File: src/rtl/divider_pkg.sv
// divider_pkg: shared widths, ALU op codes and FSM states for the shift-subtract divider
package divider_pkg;
    localparam int DIV_WIDTH = 32;
    localparam logic ALU_SUB = 1'b1;
    localparam logic ALU_ADD = 1'b0;
    localparam logic [2:0] ST_IDLE     = 3'd0;
    localparam logic [2:0] ST_LOAD     = 3'd1;
    localparam logic [2:0] ST_PRESHIFT = 3'd2;
    localparam logic [2:0] ST_SUB      = 3'd3;
    localparam logic [2:0] ST_SHIFT    = 3'd4;
    localparam logic [2:0] ST_ADJUST   = 3'd5;
    localparam logic [2:0] ST_DONE     = 3'd6;
    typedef enum logic [2:0] {
        IDLE     = ST_IDLE,
        LOAD     = ST_LOAD,
        PRESHIFT = ST_PRESHIFT,
        SUB      = ST_SUB,
        SHIFT    = ST_SHIFT,
        ADJUST   = ST_ADJUST,
        DONE     = ST_DONE
    } div_state_t;
endpackage

File: src/rtl/divider_iter_counter.sv
// divider_iter_counter: iteration counter; term flags the increment that reaches WIDTH
module divider_iter_counter #(
    parameter int WIDTH = 32,
    parameter int CNT_W = $clog2(WIDTH + 1)
) (
    input  logic clk,
    input  logic Reset,
    input  logic clear,
    input  logic inc,
    output logic term
);
    logic [CNT_W-1:0] count;
    assign term = inc && (count == CNT_W'(WIDTH - 1));
    // Count SHIFT cycles, saturating at WIDTH so it can never wrap
    always_ff @(posedge clk)
        if (Reset || clear) count <= '0;
        else if (inc && count != CNT_W'(WIDTH)) count <= count + CNT_W'(1);
    // The counter must never run past WIDTH
    always_ff @(posedge clk)
        if (!Reset) assert (count <= CNT_W'(WIDTH));
endmodule

File: src/rtl/divider_controller.sv
// divider_controller: restoring-division sequencer driving the remainder register and ALU
module divider_controller
    import divider_pkg::*;
#(
    parameter int WIDTH = DIV_WIDTH,
    parameter int CNT_W = $clog2(WIDTH + 1)
) (
    input  logic clk,
    input  logic Reset,
    input  logic Run,
    input  logic Divisor_zero,
    input  logic ALU_carry,
    output logic Load_ctrl,
    output logic W_ctrl,
    output logic SLL_ctrl,
    output logic Q_bit,
    output logic SRL_ctrl,
    output logic ALU_op,
    output logic Ready,
    output logic Busy,
    output logic Div_zero
);
    div_state_t state, state_nx;
    logic q_reg, accept, term;
    assign accept = Run && (state == IDLE || state == DONE);
    divider_iter_counter #(.WIDTH(WIDTH), .CNT_W(CNT_W)) u_cnt (
        .clk   (clk),
        .Reset (Reset),
        .clear (accept && !Divisor_zero),
        .inc   (state == SHIFT),
        .term  (term)
    );
    // Next-state: a zero divisor skips straight to DONE without touching the datapath
    always_comb begin
        state_nx = state;
        case (state)
            IDLE, DONE: if (Run) state_nx = Divisor_zero ? DONE : LOAD;
            LOAD:       state_nx = PRESHIFT;
            PRESHIFT:   state_nx = SUB;
            SUB:        state_nx = SHIFT;
            SHIFT:      state_nx = term ? ADJUST : SUB;
            ADJUST:     state_nx = DONE;
            default:    state_nx = IDLE;
        endcase
    end
    // State, latched quotient bit and divide-by-zero flag
    always_ff @(posedge clk)
        if (Reset) begin
            state    <= IDLE;
            q_reg    <= 1'b0;
            Div_zero <= 1'b0;
        end else begin
            state <= state_nx;
            if (state == SUB) q_reg <= ALU_carry;
            if (accept) Div_zero <= Divisor_zero;
        end
    assign Load_ctrl = state == LOAD;
    assign W_ctrl    = (state == SUB) && ALU_carry;
    assign SLL_ctrl  = state == PRESHIFT || state == SHIFT;
    assign Q_bit     = (state == SHIFT) && q_reg;
    assign SRL_ctrl  = state == ADJUST;
    assign ALU_op    = (state == SUB) ? ALU_SUB : ALU_ADD;
    assign Ready     = state == DONE;
    assign Busy      = state != IDLE && state != DONE;
    // Datapath strobes are mutually exclusive
    always_ff @(posedge clk)
        if (!Reset) assert ($onehot0({Load_ctrl, W_ctrl, SLL_ctrl, SRL_ctrl}));
endmodule

File: config.mk
export PLATFORM = ihp-sg13g2
export DESIGN_NAME = divider_controller
export DESIGN_NICKNAME = d
export VERILOG_FILES = /design/src/rtl/divider_pkg.sv /design/src/rtl/divider_iter_counter.sv /design/src/rtl/divider_controller.sv
export SDC_FILE = /design/constraint.sdc
export NUM_CORES = 1
export LEC_CHECK = 0
export BUFFER_PORTS_ARGS = -buffer_cell sg13g2_buf_2
export CAP_MARGIN = 25
export CORE_AREA = 20 20 83 86
export CTS_CLUSTER_SIZE = 7
export DETAILED_ROUTE_END_ITERATION = 7
export DIE_AREA = 0 0 103 106
export PLACE_DENSITY = 0.55
export RECOVER_POWER = 100
export SYNTH_ARGS = -nofsm -noshare
export SYNTH_HDL_FRONTEND = slang
export SYNTH_SLANG_ARGS = --single-unit
File: constraint.sdc
create_clock -name clk -period 0.9 [get_ports clk]
set_input_delay 0.09 -clock clk [delete_from_list [all_inputs] [get_ports clk]]
set_output_delay 0.09 -clock clk [all_outputs]
set_load 0.01 [all_outputs]
### Yosys cells after proc, flatten, opt, wreduce, memory -nomap -nowiden

Index checks and enable logic that the tools add are counted.
W data, S select, Z words.

| word-level totals | value |
|---|---|
| register bits after elaboration | 11 |

| operators by class | value |
|---|---|
| add/subtract/negate cells | 1 |
| equal/unequal tests | 10 |
| mux-type cells | 5 |
| reductions and logical operators | 14 |

Operator list:

| operator | count |
|---|---|
| $pmux W3 S6 | 1 |
| $eq A3 B3 Y1 const B | 3 |
| $mux W3 | 3 |
| $logic_and A1 B1 Y1 | 7 |
| $add A6 B1 Y6 const B | 1 |
| $eq A3 B2 Y1 const B | 2 |
| $eq A6 B5 Y1 const B | 1 |
| $ne A6 B6 Y1 const B | 1 |
| $eq A3 B1 Y1 const B | 1 |
| $logic_not A3 Y1 | 1 |
| $logic_or A1 B1 Y1 | 3 |
| $ne A3 B3 Y1 const B | 1 |
| $reduce_bool A3 Y1 | 1 |
| $ne A2 B2 Y1 const B | 1 |
| $reduce_or A2 Y1 | 1 |
| $logic_not A1 Y1 | 1 |
| $mux W1 | 1 |

### Depth between registers and ports, before layout

Gate-level depths: netlist of the first run.

| logic depth | value |
|---|---|
| depth after elaboration | 5 |
| mapped depth | 5 |

### By module

Synthesis of the first run repeated with hierarchy kept, for this count alone.

| unflattened totals | value |
|---|---|
| cell total of the unflattened synthesis | 78 |
| area total of the unflattened synthesis | 1202.9 µm² |

By module, submodules not included:

| module | instances | cells each | area an instance (µm²) | seq. area each (µm²) |
|---|---|---|---|---|
| divider_controller | 1 | 47 | 653.2 | 244.9 |
| divider_iter_counter | 1 | 31 | 549.8 | 293.9 |

### Least setup slack after synthesis of the first run

OpenSTA, ideal clock, no wires.

| timing | value |
|---|---|
| kind | flip-flop to flip-flop |
| from | register state[2] |
| to | register u_cnt.count[1] |
| library setup time | 0.129 ns |
| arrival | 0.823 ns |
| required time | 0.771 ns |
| slack | -0.052 ns |
| stages on the path, launching flop included | 5 |
| path buffers | 0 |
| clock period less this slack | 0.952 ns |
| cells stage by stage | dfrbpq_1 -> xnor2_1 -> nand3_1 -> o21ai_1 -> nor2_1 |

| between the ends | value |
|---|---|
| longest elaborated chain between the ends | 5 |

RTL lines:

| element | RTL line | text |
|---|---|---|
| from (decl) | divider_controller.sv:23 | `div_state_t state, state_nx;` |
| from (signal assigned) | divider_controller.sv:53 | `state <= state_nx;` |
| $eq A3 B3 Y1 / $logic_not A3 Y1 (equally long branches) | divider_controller.sv:25 | `assign accept = Run && (state == IDLE \|\| state == DONE);` |
| $logic_or A1 B1 Y1 | divider_controller.sv:25 |  |
| $logic_and A1 B1 Y1 | divider_controller.sv:25 |  |
| $logic_and A1 B1 Y1 | divider_controller.sv:29 | `.clear (accept && !Divisor_zero),` |
| $logic_or A1 B1 Y1 | divider_iter_counter.sv:16 | `if (Reset \|\| clear) count <= '0;` |
| to (signal assigned) | divider_iter_counter.sv:17 | `else if (inc && count != CNT_W'(WIDTH)) count <= count + CNT_W'(1);` |
| to (decl) | divider_iter_counter.sv:12 | `logic [CNT_W-1:0] count;` |

Parallel ways exist; a longest one is shown, timed or not.
A chain may end at the register's enable or synchronous reset.

### Worst setup path in the final report of the first run

| timing | value |
|---|---|
| from | register state[2] |
| to | register state[2] |

| between the ends | value |
|---|---|
| longest elaborated chain between the ends | 4 |

RTL lines:

| element | RTL line | text |
|---|---|---|
| $eq A3 B3 Y1 | divider_controller.sv:30, divider_controller.sv:36 |  |
| $logic_and A1 B1 Y1 | divider_iter_counter.sv:13 | `assign term = inc && (count == CNT_W'(WIDTH - 1));` |
| $mux W3 | divider_controller.sv:41 | `SHIFT: state_nx = term ? ADJUST : SUB;` |
| $pmux W3 S6 | divider_controller.sv:36 | `case (state)` |

Parallel ways exist; a longest one is shown, timed or not.

==> out/metrics.cfg, run 1 <==
[pwr]
internal-power_uw=1270
switching_share_pct=31.6
p_sw_uw=585
p_comb_share_pct=44.9
power_frac_seq_pct=45.1
clkPwrFrac_pct=10.0
vdd_drop_max_mv=5.99
p_leak_uw=0.138
p_per_area_nw_per_um2=1120

[synthesis]
synth_comb_area_leader=simple AND/OR/NAND/NOR gates
synth-simple-area-share_pct=27.7
ys_ff_latch=11
synth_cells=76
synth_flop_cell=dfrbpq_1
synth_area_um2=1120
synth_area_leaders=dfrbpq_1 48%, xnor2_1 7.8%, nor2_1 7.1%, o21ai_1 4.9%, inv_1 3.9%
synth_mux_area_share_pct=0
yosysWarnings=1
synth-xor-area-share_pct=7.77
synth_top_area_share_pct=48.1
synth_top_area_cell=dfrbpq_1
synth_cell_type_count=20
avgSynthCellArea_um2=14.8
yosysSeqAreaShare_pct=48.1
synth_compound_area_share_pct=11.3

[critical_path]
crit_path_end_kind=flop
crit_family=compound AO/OA/AOI/OAI gates
r2r_end=state[2]$_SDFFE_PP0P_
cp_num_buf_inv=1
cpMostUsedCell=o21ai_1
worstPathArrival_ns=0.99
slowest_delay_ns=0.22
worstPathCellList=xnor2_1 -> buf_2 -> nand2_2 -> o21ai_1 -> o21ai_1
crit_required_ns=0.96
timing.rr.start=state[2]$_SDFFE_PP0P_
crit_fanout=4
r2r_cells=5
critPathLaunchType=flop
criticalPathCategory=reg2reg
timing.reg2reg.setup_slack_ns=-0.03
crit_path_top_delay_cell=dfrbpq_2

[global_routing]
grt_pass1_wl_um=3690
antenna_found_initial=0
overflow=0
grt_use_total_pct=3.15
grt_start_max_net_pins=9
first_global_vias=680

[placement]
globalplace.congestion=0.517
dp_hpwl_um=1770
port_buffers=13
dp_cells=115

[clock_network]
cts_max_level=1
tritoncts=done
clk_path_buf_depth=2
cts_hold_buffers=0
numCtsBuffers=3
clock-root-buffer=buf_2
clk_latency_ns=0.17
cts_sinks=11
clk_pin_slew_ns=0.07

[cells_and_area]
drive_above_1_share_pct=29.8
top_register=u_cnt.count
area_growth_pct=47.7
diodes=0
final_cells=131
nets=137
largest_registers=u_cnt.count (6), state (3)
largest_reg_flops=6

[timing]
rsz0062_at_grt=true
fanout_violations=0
max_freq_ghz=1.07
finalSetupViolCount=7
slew_viol_final=0
whs_ns=0.0257
finalCritPeriodShare_pct=104
worst_pin_slew_ns=0.195
slew_headroom_pct=92.2
hold_viol_final=0
fin_skew_ns=0.00472
layout_setup_ws_ns=-0.0317
fin_crit_ns=0.932

[floorplan]
initial_core_util_pct=29.7
die_area_um2=10900
die_y_um=106
rows=16
fp.dieW_um=103
ios=14
taps=0
coreArea_um2=3770

[status]
violations=setup timing
status=finished, violations left

[detailed_routing]
vias=666
metal3_wirelength_um=1040
routed_wl_um=2410
drcViolationCount=0
postRouteAntennaNets=0
drt_iter0_drc=40
dr_wl_metal4_um=43
post_drt_via_cell_ratio=5.08
wl_metal2_um=1330
post_drt_wl_per_cell_um=18.4
drt-pass1-iter-count=4

[run]
drv_cap=0

[min_path]
hold_depth=2
min_delay_worst_endpoint=q_reg$_SDFFE_PP0P_
hp-class=in2reg
worstHoldStart=Reset

-- cell usage in the layout, fill, tap and decap left out --
cell and count:
tiehi 11, xnor2_1 6, nand2b_1 2, nor3_1 3, nor2_1 6, nor2_2 5, a21oi_1 2, and2_1 1
nand3b_1 1, buf_8 2, nand2_2 3, and3_1 1, o21ai_1 6, buf_2 19, nor3_2 1, dfrbpq_1 7
nand2_1 3, nor2b_1 3, buf_4 2, nand4_1 1, nand2b_2 1, nand3_1 2, a21oi_2 1, a21o_1 1
inv_1 8, buf_1 22, a22oi_1 3, inv_2 1, dfrbpq_2 4, nor4_1 3
-- timing repair --
item / CTS / global route
pin swaps: 4 / 10
setup endpoints to repair: 8 / 19
endpoints found under the hold margin: 0 / 0
setup buffers: 8 / 4
gates resized for setup: 11 / 13
-- metrics by stage --
stage	util [%]	TNS (ns)	setup slack [ns]	power [uW]	cell area (um2)
final	43.9	-0.0916	-0.0317	1850	1660
after global routing	43.9	-0.904	-0.104	1960	1660
after CTS	41.6	-0.0429	-0.0173	1730	1570
after detailed placement	38.0	-0.0392	-0.0219	1430	1440
after global placement	38.0	-0.0823	-0.0367	1430	1440
after floorplan	-	-0.0645	-0.0141	1150	1200
-- layer usage --
| layer | share of wire, % | global-route usage, % | vias to the layer above |
|---|---|---|---|
| Metal4 | 1.8 | 0 | 0 |
| Metal1 | - | - | 363 |
| Metal5 | 0 | 0 | - |
| Metal2 | 55 | 8.28 | 292 |
| Metal3 | 43 | 4.84 | 11 |
-- synth_stat cells (2+ instances only) --
master	number
dfrbpq_1	11
nor2_1	11
inv_1	8
nand2_1	6
o21ai_1	6
xnor2_1	6
nor3_1	4
a21oi_1	3
a22oi_1	3
nand2b_1	3
nor2b_1	3
nor4_1	3
nand3_1	2
-- cells by family (layout without fill, tap and decap cells) --
group / count (synthesis) / after routing
AO/OA/AOI/OAI: 13 / 13
XOR/XNOR: 6 / 6
buffers and inverters: 9 / 54
flip-flops: 11 / 11
other: 1 / 11
AND/OR/NAND/NOR: 36 / 36
-- worst max path at each step --
stage | depth (start not counted) | slack (ns) | endpoint | startpoint
after CTS | 5 | -0.02 | Load_ctrl | state[0]$_SDFFE_PP0P_
final | 5 | -0.03 | state[2]$_SDFFE_PP0P_ | state[2]$_SDFFE_PP0P_
after floorplan | 4 | -0.01 | Div_zero$_SDFFE_PP0P_ | state[2]$_SDFFE_PP0P_
after detailed placement | 5 | -0.02 | state[2]$_SDFFE_PP0P_ | state[2]$_SDFFE_PP0P_
after global placement | 5 | -0.04 | state[1]$_SDFFE_PP0P_ | state[2]$_SDFFE_PP0P_
after global routing | 5 | -0.10 | state[2]$_SDFFE_PP0P_ | state[2]$_SDFFE_PP0P_
-- power by group through the flow --
stage	Clock, uW	Sequential (uW)	Combinational [uW]
global placement	0	835	598
detailed placement	0	839	592
finish	186	836	833
global route	217	841	904
floorplan	0	849	303
CTS	195	823	712
-- area by class of cell --
class	instances	area (um2)
clock buffer	3	27.2
clock inverter	1	5.44
fill	246	2120
inverter	8	45.4
multi-input combinational	55	572
sequential	11	546
tie	11	79.8
timing repair buffer	42	381
Note: power is estimated with default switching activity, not from simulation.
==> run 2: changes to the inputs <==
- CTS_BUF_LIST: not set -> sg13g2_buf_8
==> out/metrics.cfg, run 2 (synthesized netlist as in run 1, its figures left out) <==
[status]
status=finished, violations left
violations=setup timing

[detailed_routing]
metal3_wirelength_um=1040
routed_wl_um=2390
dr_wl_metal4_um=34
post_drt_via_cell_ratio=4.87
drt_iter0_drc=23
postRouteAntennaNets=0
drt-pass1-iter-count=2
drcViolationCount=0
wl_metal2_um=1310
post_drt_wl_per_cell_um=17.9
vias=648
top_layer=Metal4

[timing]
max_freq_ghz=1.11
slew_viol_final=0
layout_setup_ws_ns=-0.00375
slew_headroom_pct=92.8
fin_skew_ns=0.000650
fanout_violations=0
rsz0062_at_grt=true
hold_viol_final=0
finalSetupViolCount=1
finalCritPeriodShare_pct=100
fin_crit_ns=0.904
worst_pin_slew_ns=0.181

[floorplan]
taps=0
die_area_um2=10900
fp.dieW_um=103
rows=16
die_y_um=106
coreArea_um2=3770
ios=14
initial_core_util_pct=29.7

[cells_and_area]
largest_registers=u_cnt.count (6), state (3)
final_util_pct=46.0
final_cell_mix=28 x buf_1, 13 x buf_2, 11 x tiehi
drive_above_1_share_pct=29.3
diodes=0
top_register=u_cnt.count
largest_reg_flops=6
nets=139
final_common_cell=buf_1
fillers=236
area_growth_pct=54.7
final_cells=133

[global_routing]
overflow=0
grt_pass1_wl_um=3590
antenna_found_initial=0
first_global_vias=639
grt_start_max_net_pins=9
grt_use_total_pct=3.13

[clock_network]
clk_path_buf_depth=2
cts_sinks=11
numCtsBuffers=3
cts_hold_buffers=0
clk_pin_slew_ns=0.03
clock-root-buffer=buf_8
clk_latency_ns=0.13
tritoncts=done
cts_max_level=1

[critical_path]
criticalPathCategory=reg2reg
worstPathArrival_ns=0.91
crit_fanout=4
r2r_end=state[2]$_SDFFE_PP0P_
r2r_cells=5
critPathLaunchType=flop
timing.rr.start=state[2]$_SDFFE_PP0P_
timing.reg2reg.setup_slack_ns=-0.004
crit_required_ns=0.91
crit_path_end_kind=flop

[min_path]
worstHoldStart=Reset
hp-class=in2reg
min_delay_worst_endpoint=q_reg$_SDFFE_PP0P_
hold_depth=2

[pwr]
p_per_area_nw_per_um2=1190
p_sw_uw=617
internal-power_uw=1440
clkPwrFrac_pct=19.0
vdd_drop_max_mv=12.0
p_comb_share_pct=40.4
switching_share_pct=30.0
finalPower_uw=2060
power_frac_seq_pct=40.6
p_leak_uw=0.135

[placement]
dp_hpwl_um=1770
dp_cells=115
globalplace.congestion=0.517
port_buffers=13

[run]
drv_cap=0

run 2: critical path, cell delays in order, from the launching register on:
cell and delay [ns]:
dfrbpq_2 0.20, xnor2_1 0.13, buf_2 0.12, nand2_2 0.06, o21ai_1 0.17, o21ai_1 0.10
run 2: worst max-delay path by stage:
stage / slack (ns) / depth (start not counted) / end / startpoint
3_3_place_gp: -0.04 / 5 / state[1]$_SDFFE_PP0P_ / state[2]$_SDFFE_PP0P_
2_1_floorplan: -0.01 / 4 / Div_zero$_SDFFE_PP0P_ / state[2]$_SDFFE_PP0P_
3_5_place_dp: -0.02 / 5 / state[2]$_SDFFE_PP0P_ / state[2]$_SDFFE_PP0P_
4_1_cts: -0.0009 / 5 / u_cnt.count[5]$_SDFFE_PP0P_ / state[2]$_SDFFE_PP0P_
5_1_grt: -0.08 / 5 / state[2]$_SDFFE_PP0P_ / state[2]$_SDFFE_PP0P_
6_report: -0.004 / 5 / state[2]$_SDFFE_PP0P_ / state[2]$_SDFFE_PP0P_
run 2: layout make-up:
cell class | count | area, um2 | area share [%]
sequential | 11 | 544 | 31.4
clock buffer | 3 | 70.8 | 4.08
clock inverter | 1 | 5.44 | 0.314
inverter | 8 | 45.4 | 2.62
timing repair buffer | 44 | 374 | 21.5
multi-input combinational | 55 | 615 | 35.5
tie | 11 | 79.8 | 4.60
run 2: layer usage:
layer	vias to the layer above	track usage, %
Metal3	4	4.77
Metal4	0	0
Metal1	365	-
Metal2	279	8.28
Metal5	-	0
run 2: repair_timing:
action	CTS	global route
cloned	0	0
setup buffers	5	9
resized for setup	6	19
endpoints found under the setup margin	5	14
pin swaps	5	10
run 2: power by group through the flow:
stage          registers, uW  logic (uW)  clock network, uW
4_1_cts                  837         652                396
3_3_place_gp             835         598                  0
2_1_floorplan            849         303                  0
5_1_grt                  844         901                423
3_5_place_dp             839         592                  0
6_report                 835         833                391
run 2: metrics by stage:
stage                     cell area, um2  setup slack (ns)  setup TNS [ns]  hold WS [ns]
final                               1730          -0.00375        -0.00375        0.0815
after global routing                1730           -0.0762          -0.525        0.0780
after CTS                           1570         -0.000852       -0.000852        0.0773
after detailed placement            1440           -0.0219         -0.0392         0.216
after global placement              1440           -0.0367         -0.0823         0.216
after floorplan                     1200           -0.0141         -0.0645         0.143
==> run 3: changes to the inputs <==
- CAP_MARGIN: 25 -> 10
- CORE_AREA: 20 20 83 86 -> 18 18 81 84
- DIE_AREA: 0 0 103 106 -> 0 0 99 102
==> out/metrics.cfg, run 3 (synthesized netlist as in run 1, its figures left out) <==
[status]
status=finished, violations left
violations=setup timing

[global_routing]
grt_use_total_pct=3.37
grt_start_max_net_pins=9
overflow=0
first_global_vias=681
grt_pass1_wl_um=3700
antenna_found_initial=0

[detailed_routing]
drcViolationCount=0
post_drt_wl_per_cell_um=18.7
drt_iter0_drc=61
routed_wl_um=2370
postRouteAntennaNets=0
post_drt_via_cell_ratio=5.26
drt-pass1-iter-count=4
vias=668

[floorplan]
coreArea_um2=4010
die_y_um=102
initial_core_util_pct=28.0
taps=0
die_area_um2=10100
ios=14
rows=17
fp.dieW_um=99

[cells_and_area]
stdcell_area_um2=1630
diodes=0
final_cell_mix=20 x buf_1, 14 x buf_2, 11 x tiehi
nets=133
drive_above_1_share_pct=21.3
top_register=u_cnt.count
largest_reg_flops=6
largest_registers=u_cnt.count (6), state (3)
final_common_cell=buf_1
area_growth_pct=45.6

[critical_path]
crit_start=state[2]$_SDFFE_PP0P_
crit_fanout=4
worstPathArrival_ns=0.96
timing.rr.start=state[2]$_SDFFE_PP0P_
crit_required_ns=0.90
critPathLaunchType=flop
crit_path_end_kind=flop
cpMostUsedCell=buf_2
slowest_delay_ns=0.20
criticalPathCategory=reg2reg
crit_path_top_delay_cell=dfrbpq_2
worstPathCellList=xnor2_1 -> buf_2 -> buf_2 -> a21o_1 -> a22oi_1 -> o21ai_1

[timing]
fanout_violations=0
finalCritPeriodShare_pct=107
worst_pin_slew_ns=0.187
rsz0062_at_grt=true
fin_crit_ns=0.967
hold_viol_final=0
slew_headroom_pct=92.6
max_freq_ghz=1.03
slew_viol_final=0
whs_ns=0.0853
layout_setup_ws_ns=-0.0668
finalSetupViolCount=11
fin_skew_ns=0.00171

[placement]
place_ws_ns=-0.0137
dp_hpwl_um=1690
placed_area_um2=1490
globalplace.congestion=0.452
port_buffers=13

[pwr]
vdd_drop_max_mv=4.90
p_per_area_nw_per_um2=1230
finalPower_uw=2020
p_leak_uw=0.154

[clock_network]
clk_path_buf_depth=2
clock-root-buffer=buf_8
clk_latency_ns=0.13
numCtsBuffers=3
clk_pin_slew_ns=0.03
cts_sinks=11
tritoncts=done
cts_max_level=1

[min_path]
hp-class=in2reg
worstHoldStart=Reset

[run]
drv_cap=0

## run 3: cell count changes in the layout (fill, tap and decap cells not counted), moves of 3 or more
| cell | change |
|---|---|
| nor3_2 | -3 |
| nor3_1 | +3 |
| nand2_1 | +3 |
| nand2_2 | -3 |
| buf_1 | -8 |
## run 3: timing repair
action	CTS	global route
pin swaps	5	5
hold buffers	0	0
setup buffers	2	2
gates resized for setup	3	7
endpoints found under the setup margin	6	16
gates cloned	0	0
## run 3: routing by layer
layer   wire length [um]  up-vias  global-route usage (%)  share of wire, %
Metal5                 0        -                       0                 0
Metal4               141        0                       0               5.9
Metal3               952       19                    4.76                40
Metal2              1280      295                    9.17                54
Metal1                 -      354                       -                 -
## run 3: report_power, final
| part | switching [uW] | internal, uW |
|---|---|---|
| logic | 414 | 388 |
| registers | 39.5 | 793 |
| clock network | 134 | 249 |
## run 3: area by class of cell
class	count	area, um2
Sequential cell	11	543
Fill cell	267	2380
Multi-Input combinational cell	55	543
Clock buffer	3	70.8
Clock inverter	1	5.44
Inverter	8	43.5
Timing Repair Buffer	38	348
Tie cell	11	79.8
## run 3: worst paths after layout
check	cells after the start	slack, ns	endpoint
worst max register to register	6	-0.07	state[2]$_SDFFE_PP0P_
worst min register to register	2	0.29	Div_zero$_SDFFE_PP0P_
worst min-delay path	2	0.09	q_reg$_SDFFE_PP0P_
worst max-delay path	6	-0.07	state[2]$_SDFFE_PP0P_
## run 3: worst max-delay path: cells and delay by family, from the launching register on
kind	cells	cell delay, ns
AOI/OAI and AO/OA	3	0.29
xor gates and xnor gates	1	0.14
buffers and inverters	2	0.21
DFF	1	0.20
## run 3: through the flow
| step | cells | setup TNS, ns | utilization [%] |
|---|---|---|---|
| CTS | 125 | 0 | 39.5 |
| global placement | 119 | -0.110 | 37.1 |
| global route | 127 | -1.24 | 40.7 |
| finish | 127 | -0.453 | 40.7 |
| floorplan | 86 | -0.0645 | - |
| detailed placement | 119 | -0.0200 | 37.1 |
